==> src/rtl/uart_pkg.sv <==
// rtl/uart_pkg.sv - shared widths and divisor helper for the UART baud tick generator
package uart_pkg;

    localparam int DIV_W_DEF  = 16;
    localparam int FRAC_W_DEF = 4;

    // Rounded divisor in units of 1/2^frac_w g_clk cycles per oversample tick.
    // The result is {int, frac}: the low frac_w bits are the fraction.
    function automatic longint calc_divisor(input longint clk_hz, input longint baud,
                                            input longint os, input int frac_w);
        longint den;
        den = baud * os;
        return ((clk_hz << frac_w) + (den / 2)) / den;
    endfunction

endpackage

==> src/rtl/uart_frac_divider.sv <==
// rtl/uart_frac_divider.sv - fractional period counter producing the raw oversample tick
module uart_frac_divider
    import uart_pkg::*;
#(
    parameter int DIV_W  = DIV_W_DEF,
    parameter int FRAC_W = FRAC_W_DEF
) (
    input  logic              g_clk,
    input  logic              rst,
    input  logic              clear,
    input  logic [DIV_W-1:0]  div_int,
    input  logic [FRAC_W-1:0] div_frac,
    output logic              tick
);

    logic [DIV_W-1:0]  cnt;
    logic [FRAC_W-1:0] acc;
    logic [FRAC_W:0]   acc_sum;
    logic [DIV_W-1:0]  int_eff;
    logic [DIV_W:0]    last;

    // Current period is div_int plus the carry out of the fractional accumulator;
    // the integer part is never allowed below 2 so a tick can never be back-to-back.
    always_comb begin
        acc_sum = {1'b0, acc} + {1'b0, div_frac};
        int_eff = (div_int < DIV_W'(2)) ? DIV_W'(2) : div_int;
        last    = {1'b0, int_eff} + {{DIV_W{1'b0}}, acc_sum[FRAC_W]} - {{DIV_W{1'b0}}, 1'b1};
    end

    assign tick = !clear && ({1'b0, cnt} == last);

    // Count 0..P-1; on the last count restart and advance the fractional phase.
    always_ff @(posedge g_clk) begin
        if (rst || clear) begin
            cnt <= '0;
            acc <= '0;
        end else if (tick) begin
            cnt <= '0;
            acc <= acc_sum[FRAC_W-1:0];
        end else begin
            cnt <= cnt + DIV_W'(1);
        end
    end

endmodule

==> src/rtl/uart_baud_tick_gen.sv <==
// rtl/uart_baud_tick_gen.sv - UART baud generator emitting rx/tx/mid-bit enable ticks
module uart_baud_tick_gen
    import uart_pkg::*;
#(
    parameter int CLK_FREQ   = 10_000_000,
    parameter int DEF_BAUD   = 115200,
    parameter int OVERSAMPLE = 16,
    parameter int DIV_W      = DIV_W_DEF,
    parameter int FRAC_W     = FRAC_W_DEF
) (
    input  logic              g_clk,
    input  logic              rst,
    input  logic              enable,
    input  logic [DIV_W-1:0]  div_int,
    input  logic [FRAC_W-1:0] div_frac,
    input  logic              div_load,
    output logic              div_pending,
    output logic              div_err,
    input  logic              rx_resync,
    output logic              rx_tick,
    output logic              rx_mid,
    output logic              tx_tick
);

    localparam int                OS_W     = $clog2(OVERSAMPLE);
    localparam longint            DEF_DIV  = calc_divisor(longint'(CLK_FREQ), longint'(DEF_BAUD),
                                                          longint'(OVERSAMPLE), FRAC_W);
    localparam logic [DIV_W-1:0]  DEF_INT  = DIV_W'(DEF_DIV >> FRAC_W);
    localparam logic [FRAC_W-1:0] DEF_FRAC = FRAC_W'(DEF_DIV);
    localparam logic [OS_W-1:0]   OS_LAST  = OS_W'(OVERSAMPLE - 1);
    localparam logic [OS_W-1:0]   OS_HALF  = OS_W'(OVERSAMPLE / 2 - 1);

    logic [DIV_W-1:0]  act_int;
    logic [FRAC_W-1:0] act_frac;
    logic [DIV_W-1:0]  pend_int;
    logic [FRAC_W-1:0] pend_frac;
    logic [OS_W-1:0]   os_cnt;
    logic              raw_tick;
    logic              clear;
    logic              os_wrap;
    logic              os_half;
    logic              apply;
    logic              load_bad;

    // Disable and resync both restart the bit phase from zero; resync also swallows a due tick.
    assign clear    = !enable || rx_resync;
    assign os_wrap  = raw_tick && (os_cnt == OS_LAST);
    assign os_half  = raw_tick && (os_cnt == OS_HALF);
    // A new divisor only takes effect on a bit boundary, or whenever the phase is being reset anyway.
    assign apply    = div_pending && (clear || os_wrap);
    assign load_bad = div_int < DIV_W'(2);

    uart_frac_divider #(
        .DIV_W  (DIV_W),
        .FRAC_W (FRAC_W)
    ) u_div (
        .g_clk    (g_clk),
        .rst      (rst),
        .clear    (clear),
        .div_int  (act_int),
        .div_frac (act_frac),
        .tick     (raw_tick)
    );

    // Oversample position counter and registered tick strobes.
    always_ff @(posedge g_clk) begin
        if (rst) begin
            rx_tick <= 1'b0;
            tx_tick <= 1'b0;
            rx_mid  <= 1'b0;
            os_cnt  <= '0;
        end else begin
            rx_tick <= raw_tick;
            tx_tick <= os_wrap;
            rx_mid  <= os_half;
            if (clear) begin
                os_cnt <= '0;
            end else if (raw_tick) begin
                os_cnt <= os_cnt + OS_W'(1);
            end
        end
    end

    // Divisor capture into the pending slot and hand-over to the active divisor.
    always_ff @(posedge g_clk) begin
        if (rst) begin
            act_int     <= DEF_INT;
            act_frac    <= DEF_FRAC;
            pend_int    <= '0;
            pend_frac   <= '0;
            div_pending <= 1'b0;
            div_err     <= 1'b0;
        end else begin
            if (apply) begin
                act_int  <= pend_int;
                act_frac <= pend_frac;
            end
            if (div_load) begin
                pend_int    <= load_bad ? DIV_W'(2) : div_int;
                pend_frac   <= div_frac;
                div_pending <= 1'b1;
                div_err     <= load_bad;
            end else if (apply) begin
                div_pending <= 1'b0;
            end
        end
    end

endmodule

==> config.mk <==
export PLATFORM = ihp-sg13g2
export DESIGN_NAME = uart_baud_tick_gen
export DESIGN_NICKNAME = d
export VERILOG_FILES = /design/src/rtl/uart_pkg.sv /design/src/rtl/uart_frac_divider.sv /design/src/rtl/uart_baud_tick_gen.sv
export SDC_FILE = /design/constraint.sdc
export NUM_CORES = 1
export LEC_CHECK = 0
export BUFFER_PORTS_ARGS = -buffer_cell sg13g2_buf_2
export CAP_MARGIN = 5
export CORE_ASPECT_RATIO = 0.9
export CORE_UTILIZATION = 50
export CTS_CLUSTER_DIAMETER = 60
export DETAILED_ROUTE_END_ITERATION = 10
export GPL_ROUTABILITY_DRIVEN = 0
export PLACE_DENSITY = 0.79
export SLEW_MARGIN = 20
export SYNTH_ARGS = -nofsm -noshare
export SYNTH_HDL_FRONTEND = slang
export SYNTH_SLANG_ARGS = --single-unit
export TNS_END_PERCENT = 100
==> constraint.sdc <==
create_clock -name g_clk -period 2.75 [get_ports g_clk]
set_clock_uncertainty 0.05 [all_clocks]
set_input_delay 0.55 -clock g_clk [delete_from_list [all_inputs] [get_ports g_clk]]
set_output_delay 0.55 -clock g_clk [all_outputs]
set_load 0.005 [all_outputs]
==> ihp-sg13g2_excerpts/config.mk <==
# From ihp-sg13g2/config.mk (excerpt)
# The design's config.mk overrides what is set with ?=.
export DONT_USE_CELLS += \
sg13g2_lgcp_1 \
sg13g2_sighold \
sg13g2_slgcp_1 \
sg13g2_dfrbp_2
export IO_PLACER_V ?= Metal2
export IO_PLACER_H ?= Metal3
export MIN_ROUTING_LAYER    ?= Metal2
export MAX_ROUTING_LAYER    ?= Metal5
==> ihp-sg13g2_excerpts/tech.lef <==
# From ihp-sg13g2/lef/sg13g2_tech.lef (excerpt)
LAYER Metal2
  TYPE ROUTING ;
  DIRECTION VERTICAL ;
  PITCH 0.48 ;
  WIDTH 0.20 ;
END Metal2
LAYER Metal3
  TYPE ROUTING ;
  DIRECTION HORIZONTAL ;
  PITCH 0.42 ;
  WIDTH 0.20 ;
END Metal3
LAYER Metal4
  TYPE ROUTING ;
  DIRECTION VERTICAL ;
  PITCH 0.48 ;
  WIDTH 0.20 ;
END Metal4
LAYER Metal5
  TYPE ROUTING ;
  DIRECTION HORIZONTAL ;
  PITCH 0.42 ;
  WIDTH 0.20 ;
END Metal5
# From ihp-sg13g2/lef/sg13g2_stdcell.lef (excerpt)
SITE CoreSite
  CLASS CORE ;
  SIZE 0.48 BY 3.78 ;
END CoreSite
==> ihp-sg13g2_excerpts/setRC.tcl <==
# From ihp-sg13g2/setRC.tcl (excerpt)
# kohm/um and pF/um, for estimates until the routed wires are extracted.
set_layer_rc -layer Metal2 -resistance 2.53519E-03 -capacitance 1.69121E-04
set_layer_rc -layer Metal3 -resistance 1.54329E-03 -capacitance 1.82832E-04
set_layer_rc -layer Metal4 -resistance 6.31424E-04 -capacitance 1.66454E-04
set_layer_rc -layer Metal5 -resistance 6.84051E-04 -capacitance 8.57431E-05
set_wire_rc -signal -resistance 2.07259E-03 -capacitance 1.73072E-04
set_wire_rc -clock -resistance 2.48603E-03 -capacitance 1.44812E-04
==> ihp-sg13g2_excerpts/cells.lib <==
/* Parts of the Liberty data used for synthesis and timing (excerpt, values as in the source).
   Cells: for some kinds of gate, the type with the most instances after synthesis of run 1. Some
   cells of the worst setup path after synthesis of run 1 are included. Some of that path's arcs
   have their delay table, in full. Where several tables fit an arc's edges, the slowest sets its
   delay; tables that set no delay on this path are left out. Other cells, attributes and tables are
   omitted. */
/* ihp-sg13g2/lib/sg13g2_stdcell_typ_1p20V_25C.lib */
library (sg13g2_stdcell_typ_1p20V_25C) {
  delay_model : table_lookup;
  capacitive_load_unit (1,pf);
  leakage_power_unit : "1pW";
  time_unit : "1ns";
  voltage_unit : "1V";
  nom_temperature : 25;
  nom_voltage : 1.2;
  operating_conditions (sg13g2_stdcell_typ_1p20V_25C) {
    process : 1;
    temperature : 25;
    voltage : 1.2;
  }
  lu_table_template (TIMING_DELAY_7x7ds1) {
    variable_1 : input_net_transition;
    variable_2 : total_output_net_capacitance;
  }
  cell (sg13g2_a21oi_1) {
    area : 9.072;
    cell_leakage_power : 114.477;
    pin (Y) {
      direction : "output";
      function : "!((A1*A2)+B1)";
    }
    pin (A1) {
      direction : "input";
      capacitance : 0.00301392;
    }
    pin (A2) {
      direction : "input";
      capacitance : 0.00304949;
    }
    pin (B1) {
      direction : "input";
      capacitance : 0.00287829;
    }
  }
  cell (sg13g2_a21oi_2) {
    area : 14.5152;
    pin (Y) {
      direction : "output";
      function : "!((A1*A2)+B1)";
      timing () {
        related_pin : "A2";
        timing_sense : negative_unate;
        timing_type : combinational;
        cell_fall (TIMING_DELAY_7x7ds1) {
          index_1 ("0.0186, 0.0966, 0.174, 0.3294, 0.6408, 1.263, 2.5074");
          index_2 ("0.001, 0.0468, 0.078, 0.1296, 0.216, 0.36, 0.6");
          values ( \
            "0.0407251, 0.137925, 0.202065, 0.307787, 0.48467, 0.778815, 1.269", \
            "0.0687005, 0.175312, 0.239961, 0.345859, 0.522582, 0.817359, 1.30722", \
            "0.0866366, 0.20758, 0.274904, 0.381935, 0.558917, 0.853367, 1.34405", \
            "0.11129, 0.26087, 0.336004, 0.449969, 0.630277, 0.925324, 1.41572", \
            "0.144108, 0.344108, 0.436008, 0.566609, 0.763178, 1.06845, 1.56157", \
            "0.187736, 0.467709, 0.587161, 0.751876, 0.984449, 1.32542, 1.84446", \
            "0.247789, 0.635837, 0.80511, 1.02643, 1.32488, 1.7403, 2.3329" \
          );
        }
      }
    }
    pin (A1) {
      direction : "input";
      capacitance : 0.00581304;
    }
    pin (A2) {
      direction : "input";
      capacitance : 0.00608028;
    }
    pin (B1) {
      direction : "input";
      capacitance : 0.00564011;
    }
  }
  cell (sg13g2_dfrbpq_1) {
    area : 48.9888;
    cell_leakage_power : 510.516;
    pin (Q) {
      direction : "output";
      function : "IQ";
    }
    pin (CLK) {
      direction : "input";
      capacitance : 0.00276968;
    }
    pin (D) {
      direction : "input";
      capacitance : 0.00141962;
    }
    pin (RESET_B) {
      direction : "input";
      capacitance : 0.00508666;
    }
    ff (IQ,IQN) {
      clear : "RESET_B'";
      clocked_on : "CLK";
      next_state : "D";
    }
  }
  cell (sg13g2_nand4_1) {
    area : 10.8864;
    cell_leakage_power : 91.5718;
    pin (Y) {
      direction : "output";
      function : "!(A*B*C*D)";
    }
    pin (A) {
      direction : "input";
      capacitance : 0.00287103;
    }
    pin (B) {
      direction : "input";
      capacitance : 0.00301034;
    }
    pin (C) {
      direction : "input";
      capacitance : 0.00302907;
    }
    pin (D) {
      direction : "input";
      capacitance : 0.00299934;
    }
  }
  cell (sg13g2_nor2_1) {
    area : 7.2576;
    cell_leakage_power : 82.9235;
    pin (Y) {
      direction : "output";
      function : "!(A+B)";
    }
    pin (A) {
      direction : "input";
      capacitance : 0.00304068;
    }
    pin (B) {
      direction : "input";
      capacitance : 0.00291906;
    }
  }
  cell (sg13g2_o21ai_1) {
    area : 9.072;
    pin (Y) {
      direction : "output";
      function : "!((A1+A2)*B1)";
      timing () {
        related_pin : "B1";
        timing_sense : negative_unate;
        timing_type : combinational;
        when : "(!A1 * A2)";
        cell_fall (TIMING_DELAY_7x7ds1) {
          index_1 ("0.0186, 0.0966, 0.174, 0.3294, 0.6408, 1.263, 2.5074");
          index_2 ("0.001, 0.0234, 0.039, 0.0648, 0.108, 0.18, 0.3");
          values ( \
            "0.0305325, 0.125421, 0.189685, 0.295857, 0.473533, 0.769475, 1.2627", \
            "0.0513187, 0.164905, 0.230136, 0.336448, 0.514298, 0.81075, 1.30396", \
            "0.0623565, 0.198658, 0.268314, 0.376429, 0.554242, 0.850408, 1.34397", \
            "0.0764785, 0.250706, 0.332275, 0.450627, 0.633447, 0.929889, 1.42266", \
            "0.0946925, 0.325776, 0.429484, 0.57201, 0.778373, 1.08925, 1.58432", \
            "0.116567, 0.429012, 0.565673, 0.750947, 1.00547, 1.36629, 1.89842", \
            "0.139551, 0.558188, 0.747135, 0.995308, 1.33004, 1.78661, 2.42144" \
          );
        }
      }
    }
    pin (A1) {
      direction : "input";
      capacitance : 0.00337155;
    }
    pin (A2) {
      direction : "input";
      capacitance : 0.0033406;
    }
    pin (B1) {
      direction : "input";
      capacitance : 0.00320963;
    }
  }
  cell (sg13g2_or4_1) {
    area : 14.5152;
    pin (X) {
      direction : "output";
      function : "(A+B+C+D)";
      timing () {
        related_pin : "A";
        timing_sense : positive_unate;
        timing_type : combinational;
        cell_fall (TIMING_DELAY_7x7ds1) {
          index_1 ("0.0186, 0.0966, 0.174, 0.3294, 0.6408, 1.263, 2.5074");
          index_2 ("0.001, 0.0234, 0.039, 0.0648, 0.108, 0.18, 0.3");
          values ( \
            "0.186325, 0.273292, 0.314355, 0.376627, 0.47518, 0.635858, 0.90263", \
            "0.21251, 0.299456, 0.341238, 0.403, 0.501472, 0.662333, 0.928837", \
            "0.231399, 0.318971, 0.360401, 0.422785, 0.520952, 0.681753, 0.948369", \
            "0.259576, 0.349301, 0.391453, 0.454151, 0.552887, 0.713769, 0.980452", \
            "0.297874, 0.392412, 0.436033, 0.500334, 0.599201, 0.760749, 1.0277", \
            "0.342544, 0.448359, 0.494647, 0.560988, 0.661532, 0.823234, 1.09098", \
            "0.390952, 0.517973, 0.570618, 0.642783, 0.748923, 0.912335, 1.18113" \
          );
        }
      }
    }
    pin (A) {
      direction : "input";
      capacitance : 0.00258785;
    }
    pin (B) {
      direction : "input";
      capacitance : 0.00249715;
    }
    pin (C) {
      direction : "input";
      capacitance : 0.00246439;
    }
    pin (D) {
      direction : "input";
      capacitance : 0.00238229;
    }
  }
}
[Word level (Yosys, flattened, before mapping)]
Index checks and enable logic that the tools add are counted.
Operators by class
  $add $sub $neg: 5
  $lt $le $gt $ge: 2
  mux-type cells: 4
  reductions and logical operators: 12
  equal/unequal tests: 3
Operators by type and width (count)
  less-than comparator 16 x 2 -> 1 bit, second input constant: 2
  two-way mux 16 bit: 2
  adder 16 x 1 -> 17 bit: 1
  == test 16 x 17 -> 1 bit: 1
  subtractor 17 x 1 -> 17 bit, second input constant: 1
  adder 16 x 1 -> 16 bit, second input constant: 1
  adder 4 x 4 -> 5 bit: 1
  adder 4 x 1 -> 4 bit, second input constant: 1
  == test 4 x 3 -> 1 bit, second input constant: 1
  == test 4 bit, second input constant: 1
  logical AND 1 bit: 4
  OR reduction 2 bit: 2
  logical OR 1 bit: 3
  zero test 1 bit: 2
  two-way mux 1 bit: 2
  nonzero test 2 bit: 1
Word-level totals
  output and inout port bits: 5
  logic and storage cells: 38
  flip-flop bits (word level): 69

[Longest topological paths before layout]
Gate-level depths: netlist of run 1.
  depth in word-level cells: 11
  depth in mapped cells: 15
  mapped depth without buffers: 9

[Hierarchy]
Synthesis of run 1 repeated with hierarchy kept, for this count alone.
Unflattened totals
  cells, all modules: 445
  area, all modules: 7286.5 µm²
Modules (own cells, without submodules)
  uart_baud_tick_gen: cells an instance 218, times used 1, seq. area each 2400.5 µm², area each 3973.5 µm²
  uart_frac_divider: cells an instance 227, times used 1, seq. area each 979.8 µm², area each 3313.0 µm²

[Worst setup path before layout of run 1]
Ideal clock, no wire load.
  kind: reg-to-reg
  from: reg act_int[4]
  to: reg act_frac[1]
  data required time: 2.565 ns
  setup slack: 0.719 ns
  period minus slack after synthesis: 2.031 ns
  cell stages (with the launch flop): 13
  buffers on the path: 3
  data arrival time: 1.846 ns
  cell sequence: dfrbpq_1 > buf_8 > or4_1 > buf_4 > nor3_2 > a21oi_2 > a221oi_1 > or4_1 > o21ai_1 > nor4_2 > buf_8 > nor4_2 > nor4_2
Between the ends
  longest elaborated chain between the ends: 9
RTL lines
  start: declaration: line uart_baud_tick_gen.sv:33  | logic [DIV_W-1:0] act_int;
  start signal: assignment: line uart_baud_tick_gen.sv:95  | act_int <= pend_int;
  less-than comparator 16 x 2 -> 1 bit: line uart_frac_divider.sv:26  | int_eff = (div_int < DIV_W'(2)) ? DIV_W'(2) : div_int;
  two-way mux 16 bit (*): line uart_frac_divider.sv:26
  adder 16 x 1 -> 17 bit (*): line uart_frac_divider.sv:27  | last = {1'b0, int_eff} + {{DIV_W{1'b0}}, acc_sum[FRAC_W]} - {{DIV_W{1'b0}}, 1'b1};
  subtractor 17 x 1 -> 17 bit (*): line uart_frac_divider.sv:27
  == test 16 x 17 -> 1 bit (*): line uart_frac_divider.sv:30  | assign tick = !clear && ({1'b0, cnt} == last);
  logical AND 1 bit (*): line uart_frac_divider.sv:30
  logical AND 1 bit (*): line uart_baud_tick_gen.sv:47  | assign os_wrap = raw_tick && (os_cnt == OS_LAST);
  logical OR 1 bit (*): line uart_baud_tick_gen.sv:50  | assign apply = div_pending && (clear || os_wrap);
  logical AND 1 bit (*): line uart_baud_tick_gen.sv:50
  end signal: assignment: line uart_baud_tick_gen.sv:96  | act_frac <= pend_frac;
  end: declaration: line uart_baud_tick_gen.sv:34  | logic [FRAC_W-1:0] act_frac;
Every way passes the cells marked *; elsewhere a longest branch is shown, timed or not.
A chain may end at the register's enable or synchronous reset.

[Final worst setup path of run 1]
  from: reg act_frac[0]
  to: reg act_int[13]
Between the ends
  longest elaborated chain between the ends: 8
RTL lines
  adder 4 x 4 -> 5 bit: line uart_frac_divider.sv:25  | acc_sum = {1'b0, acc} + {1'b0, div_frac};
  adder 16 x 1 -> 17 bit: line uart_frac_divider.sv:27
  subtractor 17 x 1 -> 17 bit: line uart_frac_divider.sv:27
  == test 16 x 17 -> 1 bit: line uart_frac_divider.sv:30
  logical AND 1 bit: line uart_frac_divider.sv:30
  logical AND 1 bit: line uart_baud_tick_gen.sv:47
  logical OR 1 bit: line uart_baud_tick_gen.sv:50
  logical AND 1 bit: line uart_baud_tick_gen.sv:50
Every way passes these cells.

[Use of the excerpt's cells after synthesis of run 1]
Cells by type
  dfrbpq_1: count 69, area of all instances 3380.2 µm²
  nand4_1: count 59, area of all instances 642.3 µm²
  a21oi_1: count 34, area of all instances 308.4 µm²
  nor2_1: count 34, area of all instances 246.8 µm²
  or4_1: count 20, area of all instances 290.3 µm²
  o21ai_1: count 14, area of all instances 127.0 µm²
  a21oi_2: count 1, area of all instances 14.5 µm²
  other types (29): count 303, area of all instances 3247.5 µm²
  total: count 534, area of all instances 8257.1 µm²

[Slew, load and delay along the worst setup path after synthesis of run 1]
Ideal clock, no wire load.
Start of the path
  kind: reg-to-reg
  launch clock arrival: 0.0000 ns
Arc by arc
  dfrbpq_1: pins CLK -> Q, edge in and out rise -> fall, input slew 0.0000 ns, load 0.0084 pF, cell delay 0.1635 ns
  buf_8: pins A -> X, edge in and out fall -> fall, input slew 0.0358 ns, load 0.0201 pF, cell delay 0.0780 ns
  or4_1: pins A -> X, edge in and out fall -> fall, input slew 0.0237 ns, load 0.0036 pF, cell delay 0.1979 ns
  buf_4: pins A -> X, edge in and out fall -> fall, input slew 0.0438 ns, load 0.0167 pF, cell delay 0.0855 ns
  nor3_2: pins B -> Y, edge in and out fall -> rise, input slew 0.0286 ns, load 0.0245 pF, cell delay 0.1734 ns
  a21oi_2: pins A2 -> Y, edge in and out rise -> fall, input slew 0.1890 ns, load 0.0132 pF, cell delay 0.1220 ns
  a221oi_1: pins A2 -> Y, edge in and out fall -> rise, input slew 0.0864 ns, load 0.0025 pF, cell delay 0.1586 ns
  or4_1: pins B -> X, edge in and out rise -> rise, input slew 0.1025 ns, load 0.0033 pF, cell delay 0.1174 ns
  o21ai_1: pins B1 -> Y, edge in and out rise -> fall, input slew 0.0286 ns, load 0.0084 pF, cell delay 0.0653 ns
  nor4_2: pins A -> Y, edge in and out fall -> rise, input slew 0.0724 ns, load 0.0373 pF, cell delay 0.3471 ns
  buf_8: pins A -> X, edge in and out rise -> rise, input slew 0.3673 ns, load 0.0407 pF, cell delay 0.1772 ns
  nor4_2: pins D -> Y, edge in and out rise -> fall, input slew 0.0482 ns, load 0.0058 pF, cell delay 0.0390 ns
  nor4_2: pins A -> Y, edge in and out fall -> rise, input slew 0.0433 ns, load 0.0014 pF, cell delay 0.1217 ns
End of the path
  data arrival time: 1.8465 ns
  data required time: 2.5654 ns
  setup slack: 0.7189 ns

==> results of run 1 <==
==> metrics by stage <==
stage | instances | hold WS (ns) | utilization, % | area [sq um] | power (mW)
6_report | 658 | 0.240 | 58.2 | 9200 | 2.30
3_5_place_dp | 630 | 0.228 | 55.3 | 8750 | 1.58
3_3_place_gp | 630 | 0.225 | 55.3 | 8750 | 1.57
4_1_cts | 658 | 0.238 | 58.2 | 9200 | 2.31
5_1_grt | 658 | 0.261 | 58.2 | 9200 | 2.39
2_1_floorplan | 602 | 0.212 | - | 8750 | 1.54
==> state kept, by name, summed over array words and instances, names as in the netlist <==
name         count
act_frac         4
act_int         16
div_err          1
div_pending      1
os_cnt           4
pend_frac        4
pend_int        16
rx_mid           1
rx_tick          1
tx_tick          1
u_div.acc        4
u_div.cnt       16
==> cell usage after synthesis (all sizes together), types with 3 or more instances <==
cell type,count
nand2,60
nand4,59
and2,9
a21o,4
o21ai,14
a21oi,35
or4,22
nand3,22
and3,5
a221oi,4
a22oi,6
nor3,20
nor2,34
or2,3
inv,30
nand2b,8
or3,9
nor4,26
buf,55
xnor2,14
mux2,5
xor2,15
dfrbpq,69
==> cells by family after synthesis <==
kind of cell    Yosys count  synth area share [%]
flops                    69                  40.9
compound gates           63                  7.56
buf+inv                  85                  10.2
xor+xnor                 29                  5.10
mux                       5                  1.10
simple gates            282                  35.0
other cells               1                0.0879
==> final timing paths <==
| check | start | endpoint | slack [ns] | depth (start not counted) |
|---|---|---|---|---|
| min reg2reg | os_cnt[3] | rx_mid | 0.24 | 1 |
| max reg2reg | act_frac[0] | act_int[13] | 0.17 | 11 |
| min | os_cnt[3] | rx_mid | 0.24 | 1 |
| max | act_frac[0] | act_int[13] | 0.17 | 11 |
==> critical path: cells and delay by family, from the launching register on <==
kind	cells	cell delay, ns
buffers and inverters	2	0.47
AO/OA/AOI/OAI	3	0.60
AND/OR/NAND/NOR	6	1.11
flip-flops	1	0.23
==> final cells by class <==
type	count	area share, %
multi-input cells	379	43.7
flip-flops and latches	69	36.7
repair buffers	83	7.38
tie cells	69	5.44
clock buffers	17	4.26
inverters	30	1.78
clock inverters	11	0.651
==> routing by layer <==
layer	share of wire, %	global-route usage [%]
Metal2	50	20.2
Metal5	0.32	0
Metal4	5.7	0.0517
Metal3	44	11.9
==> power by group <==
group / switching (mW) / internal [mW]
logic: 0.101 / 0.0576
registers: 0.0226 / 1.39
clock network: 0.283 / 0.450
total: 0.407 / 1.89
==> results_dict.tcl, run 1 <==
set metrics [dict create \
    status "finished with violations" \
    violations "max-fanout violations" \
    io_pins 30 \
    post_drt_via_cell_ratio 6.34 \
    synth_top_cell_by_area "dfrbpq_1" \
    hold_viol 0 \
    cp-end-kind "register" \
    final_net_count 674 \
    wl_metal2_um 7300 \
    drtIter0Drc 326 \
    cp_common_cell "nand4_1" \
    drive_gt1_share_pct 10.3 \
    ys.flop_type "dfrbpq_1" \
    synth_cell_types 36 \
    required_ns 2.91 \
    io_buffers 29 \
    arrival_ns 2.73 \
    die_y_um 157 \
    synth_top_area_share_pct 40.9 \
    grt_max_degree 17 \
    register_area_sq_um 3380 \
    period_minus_slack_ns 2.58 \
    dr.pass1.iters 4 \
    grt_first_pass_wirelength_um 24300 \
    slowest_stage "nor4_2" \
    dr_wl_metal3_um 6350 \
    diodes 0 \
    grt_pass1_vias 4074 \
    setup_ws_ns 0.171 \
    area_growth_pct 11.4 \
    antenna_left 0 \
    leakagePower_nw 454 \
    fp-row-count 31 \
    dp_slack_ns 0.270 \
    cts_tree "done" \
    max_stage_delay_ns 0.42 \
    powerDensity_nw_per_um2 250 \
    tapCellCount 0 \
    worst_pin_slew_ns 0.437 \
    finalMaxSlewViolations 0 \
    globalRouteOverflowTotal 0 \
    synth-seq-cells 69 \
    drv_fanout 1 \
    cts_hold_buf 0 \
    setup-tns-final_ns 0 \
    core_area_sq_um 15800 \
    setup_viol 0 \
    fillers 855 \
    clk_latency_ns 0.34 \
    start_kind "register" \
    route.metal4.wl_um 831 \
    drc_errors 0 \
    antenna_found_initial 0 \
    synth-seq-area-share_pct 40.9 \
    die_x_um 170 \
    cts_resized 0 \
    cts_buffers 17 \
    hpwlAfterDp_um 11400 \
    initial_core_util_pct 52.2 \
    clockBufferDepth 2 \
    crit_chain "a22oi_1 > o21ai_1 > a221oi_1 > buf_1 > nand4_1 > nand2_1 > nand4_1 > nor4_2 > buf_1 > nand4_1 > nand4_1" \
    max_cap_violations 0 \
    critPathKind "reg -> reg" \
    synthTopCellsByArea "dfrbpq_1 41%, nand4_1 7.8%, nand2_1 5.2%" \
    die_area_sq_um 26700 \
    h-tree-depth 4 \
    peakVddDrop_v 0.00456 \
    syn-mean-instance-area_sq_um 15.5 \
    root_buffer "buf_4" \
    min_path_type "reg -> reg" \
    path_clk_slew_ns 0.03 \
    multi_input_area_sq_um 4020 \
    rsz0062_at_grt "false" \
    grt_util_all_layers_pct 7.80 \
    synth_cells 534 \
    detail_route.wl_per_cell_um 22.1 \
    crit_fanout 8 \
    finalWirelength_um 14500 \
    via_count 4172 \
    postCtsSetupBuffers 0 \
    slew_headroom_pct 82.6 \
    mostFrequentLayoutCells "69 x dfrbpq_1, 69 x tiehi, 59 x nand2_1, 59 x nand4_1, 52 x buf_1" \
    cts.sinks 69 \
    yosysWarnings 1 \
    clock.fmax_mhz 388 \
    period_share_pct 93.8 \
    netlist_area_sq_um 8260 \
]
(Power assumes the default switching activity.)
==> run 2: changes to the inputs <==
CELL_PAD_IN_SITES_DETAIL_PLACEMENT = 0   (was default)
CELL_PAD_IN_SITES_GLOBAL_PLACEMENT = 1   (was default)
CORE_UTILIZATION = 49   (was 50)
PLACE_DENSITY = 0.92   (was 0.79)
==> run 2 against run 1 <==
Against the previous run: the run still ends with max-fanout violations unresolved; via count shrank 4.8%; maximum frequency grew 4.9%; flip-flop and latch count is the same; cell count shrank 0.30%; register-to-register slack gained 0.12 ns; utilization shrank 2.6 points; sequential power is essentially flat; worst setup slack gained 0.12 ns; worst hold slack gained 0.012 ns; critical path type unchanged; largest cell class unchanged; largest power group unchanged.
==> results_dict.tcl, run 2 (synthesized netlist as in run 1, its figures left out) <==
set metrics [dict create \
    status "finished with violations" \
    violations "max-fanout violations" \
    postCtsSetupBuffers 0 \
    min_path_type "reg -> reg" \
    cp-end-kind "register" \
    maxUsedRoutingLayer "Metal4" \
    grt_first_pass_wirelength_um 23500 \
    hold_viol 0 \
    path_clk_slew_ns 0.04 \
    peakVddDrop_v 0.00568 \
    globalRouteOverflowTotal 0 \
    tapCellCount 0 \
    max_stage_delay_ns 0.31 \
    antenna_left 0 \
    finalWirelength_um 14200 \
    clk_latency_ns 0.33 \
    cts_tree "done" \
    cts_hold_buf 0 \
    register_area_sq_um 3380 \
    die_y_um 158 \
    h-tree-depth 4 \
    antenna_found_initial 0 \
    mostFrequentLayoutCells "69 x dfrbpq_1, 69 x tiehi, 59 x nand2_1, 59 x nand4_1, 48 x buf_1" \
    cts_buffers 17 \
    grt_util_all_layers_pct 7.42 \
    cp_num_buf_inv 4 \
    fillers 933 \
    r2r_start "act_frac[1]" \
    multi_input_area_sq_um 4020 \
    route.metal4.wl_um 419 \
    dr.pass1.iters 5 \
    post_drt_via_cell_ratio 6.05 \
    hpwlAfterDp_um 11100 \
    whs_ns 0.253 \
    io_buffers 29 \
    worst_pin_slew_ns 0.294 \
    drv_fanout 1 \
    die_x_um 172 \
    via_count 3972 \
    final_net_count 672 \
    arrival_ns 2.62 \
    dr_wl_metal3_um 6290 \
    worstHoldStart "os_cnt[3]" \
    core_area_sq_um 16500 \
    grt_max_degree 17 \
    diodes 0 \
    period_share_pct 89.4 \
    crit_fanout 7 \
    die_area_sq_um 27200 \
    crit_chain "a22oi_1 > o21ai_1 > a221oi_1 > buf_1 > buf_1 > and3_1 > or4_1 > o21ai_1 > nor4_2 > buf_1 > buf_1 > nand4_1 > nand4_1" \
    root_buffer "buf_4" \
    setup_viol 0 \
    clock.fmax_mhz 407 \
    cts.sinks 69 \
    rsz0062_at_grt "false" \
    top_regs "act_int x16, pend_int x16, u_div.cnt x16" \
    cts_resized 0 \
    start_kind "register" \
    critPathLaunch "act_frac[1]" \
    drc_errors 0 \
    fp-row-count 32 \
    slew_headroom_pct 88.3 \
    wl_metal2_um 7490 \
    total_power_mw 2.31 \
    clockBufferDepth 2 \
    setup-tns-final_ns 0 \
    max_cap_violations 0 \
    finalMaxSlewViolations 0 \
    detail_route.wl_per_cell_um 21.6 \
    cp_common_cell "buf_1" \
    drtIter0Drc 259 \
    required_ns 2.91 \
    area_growth_pct 11.0 \
    slowest_stage "nor4_2" \
    powerDensity_nw_per_um2 252 \
    leakagePower_nw 493 \
    initial_core_util_pct 50.1 \
    period_minus_slack_ns 2.46 \
    grt_pass1_vias 4031 \
    drive_gt1_share_pct 10.7 \
    cp_top_family "simple AND/OR/NAND/NOR gates" \
    critPathKind "reg -> reg" \
    io_pins 30 \
]
==> run 2: cell count changes in the layout (fill, tap and decap cells not counted), sizes merged <==
cell  before  now
buf      100   98
==> run 2: path summary, 6_finish.rpt <==
path | endpoint | slack, ns | cells past startpoint
worst max-delay path | act_int[10] | 0.29 | 13
worst min-delay path | rx_mid | 0.25 | 1
worst max register to register | act_int[10] | 0.29 | 13
worst min register to register | rx_mid | 0.25 | 1
==> run 2: power breakdown <==
group          switching (mW)  total (mW)  internal [mW]
clock                   0.298       0.749          0.450
combinational          0.0995       0.157         0.0575
sequential             0.0221        1.41           1.39
==> run 2: layout make-up <==
cell class	instances	share of cell area [%]
Multi-Input combinational cell	379	43.9
Sequential cell	69	36.9
Clock buffer	17	4.27
Tie cell	69	5.46
Clock inverter	11	0.653
Inverter	30	1.78
Timing Repair Buffer	81	7.07
==> run 2: worst reg2reg max path, delay by kind of cell (launching register included) <==
kind	cells	stage delay, ns
compound gates	4	0.61
buf+inv	4	0.71
flops	1	0.23
simple gates	5	0.75
==> run 2: metrics by stage <==
stage                     utilization (%)  cells  cell area (sq um)  setup WS [ns]
after detailed placement             52.9    628               8720          0.358
after global routing                 55.6    656               9170         0.0721
final                                55.6    656               9170          0.293
after CTS                            55.6    656               9170          0.339
after global placement               52.9    628               8720          0.491
after floorplan                         -    602               8750          0.719
==> run 2: routing by layer <==
metal / track usage [%] / up-vias
Metal1: - / 2117
Metal2: 18.7 / 1764
Metal3: 11.7 / 91
Metal4: 0.0339 / 0
Metal5: 0 / -
==> run 3: changes to the inputs <==
clock period = 2.3 ns   (was 2.75 ns; I/O delays follow)
==> run 3 against run 2 <==
Against the previous run: the flow still finishes with violations (max-fanout violations); global-route usage did not move; wire length rose by 0.30%; via count rose by 3.3%; clock power rose by 18%; combinational power rose by 27%; flip-flop and latch count did not move; sequential power rose by 19%.
==> results_dict.tcl, run 3 (synthesized netlist as in run 1, its figures left out) <==
set metrics [dict create \
    wl_metal2_um 7240 \
    peakVddDrop_v 0.00451 \
    whs_ns 0.240 \
    setup_ws_ns 0.129 \
    io_pins 30 \
    start_kind "register" \
    critPathKind "reg -> reg" \
    placed_cell_area_sq_um 8760 \
    arrival_ns 2.34 \
    hpwlAfterDp_um 11100 \
    max_cap_violations 0 \
    setup_viol 0 \
    period_minus_slack_ns 2.17 \
    dp.cells 632 \
    cts_buffers 17 \
    post-route-util_pct 56.5 \
    register_area_sq_um 3380 \
    total_power_mw 2.77 \
    drv_fanout 1 \
    top_regs "act_int x16, pend_int x16, u_div.cnt x16" \
    antenna_left 0 \
    fp-row-count 32 \
    antenna_found_initial 0 \
    slew_headroom_pct 88.9 \
    h-tree-depth 4 \
    post_drt_via_cell_ratio 6.12 \
    worst_pin_slew_ns 0.277 \
    drive_gt1_share_pct 11.2 \
    powerDensity_nw_per_um2 297 \
    detail_route.wl_per_cell_um 21.3 \
    core_area_sq_um 16500 \
    final_cells 670 \
    fillers 916 \
    drc_errors 0 \
    dp_slack_ns 0.108 \
    dr_wl_metal3_um 6410 \
    cts_hold_buf 0 \
    grt_util_all_layers_pct 7.42 \
    route.metal4.wl_um 588 \
    setup-tns-final_ns 0 \
    grt_pass1_vias 4044 \
    die_area_sq_um 27200 \
    cp-end-kind "register" \
    path_clk_slew_ns 0.03 \
    clockBufferDepth 2 \
    finalWirelength_um 14200 \
    period_share_pct 94.4 \
    final_net_count 686 \
    die_y_um 158 \
    hold_viol 0 \
    finalMaxSlewViolations 0 \
    crit_fanout 8 \
    worstHoldStart "os_cnt[3]" \
    leakagePower_nw 489 \
    via_count 4103 \
    grt_first_pass_wirelength_um 23400 \
    violations "max-fanout violations" \
    area_growth_pct 12.8 \
    dr.pass1.iters 4 \
    multi_input_area_sq_um 4040 \
    cts.sinks 69 \
    die_x_um 172 \
    mostFrequentLayoutCells "69 x dfrbpq_1, 69 x tiehi, 59 x nand2_1, 59 x nand4_1, 58 x buf_1" \
    clock.fmax_mhz 461 \
    critPathLaunch "act_int[4]" \
    rsz0062_at_grt "false" \
    tapCellCount 0 \
    status "finished with violations" \
    root_buffer "buf_4" \
    globalRouteOverflowTotal 0 \
    required_ns 2.47 \
    io_buffers 29 \
    fin_area_sq_um 9320 \
    clk_latency_ns 0.34 \
    diodes 0 \
    min_path_type "reg -> reg" \
    cts_tree "done" \
    drtIter0Drc 296 \
    r2r_start "act_int[4]" \
    initial_core_util_pct 50.1 \
    grt_max_degree 17 \
]
-- run 3: power by group --
part | switching [mW] | total (mW) | internal [mW]
logic | 0.122 | 0.200 | 0.0775
registers | 0.0266 | 1.68 | 1.66
clock network | 0.343 | 0.882 | 0.539
-- run 3: path summary, 6_finish.rpt --
kind | to | slack [ns] | cells after the start
worst max-delay path | act_frac[1] | 0.13 | 12
worst min register to register | rx_mid | 0.24 | 1
worst max register to register | act_frac[1] | 0.13 | 12
worst min-delay path | rx_mid | 0.24 | 1
-- run 3: metal layers --
layer / part of all wire, % / track usage [%]
Metal5: 0.0070 / 0
Metal4: 4.1 / 0.271
Metal3: 45 / 12.1
Metal2: 51 / 18.0
-- run 3: timing repair --
action,4_1_cts,5_1_grt
setup endpoints to repair,0,26
setup buffers,0,10
resized for setup,0,4
-- run 3: final cells by class --
type | count | share of cell area [%]
sequential | 69 | 36.3
multi-input combinational | 379 | 43.3
inverter | 30 | 1.75
timing repair buffer | 95 | 8.43
tie | 69 | 5.37
clock inverter | 11 | 0.643
clock buffer | 17 | 4.21
-- run 3: critical path, stage by stage, from the launching register on --
cell	delay [ns]
dfrbpq_1	0.24
or4_1	0.28
nor3_2	0.19
a21oi_2	0.14
a221oi_1	0.19
or4_1	0.13
o21ai_1	0.08
nor4_2	0.21
buf_8	0.13
buf_2	0.13
buf_1	0.12
and2_1	0.11
nor4_2	0.05
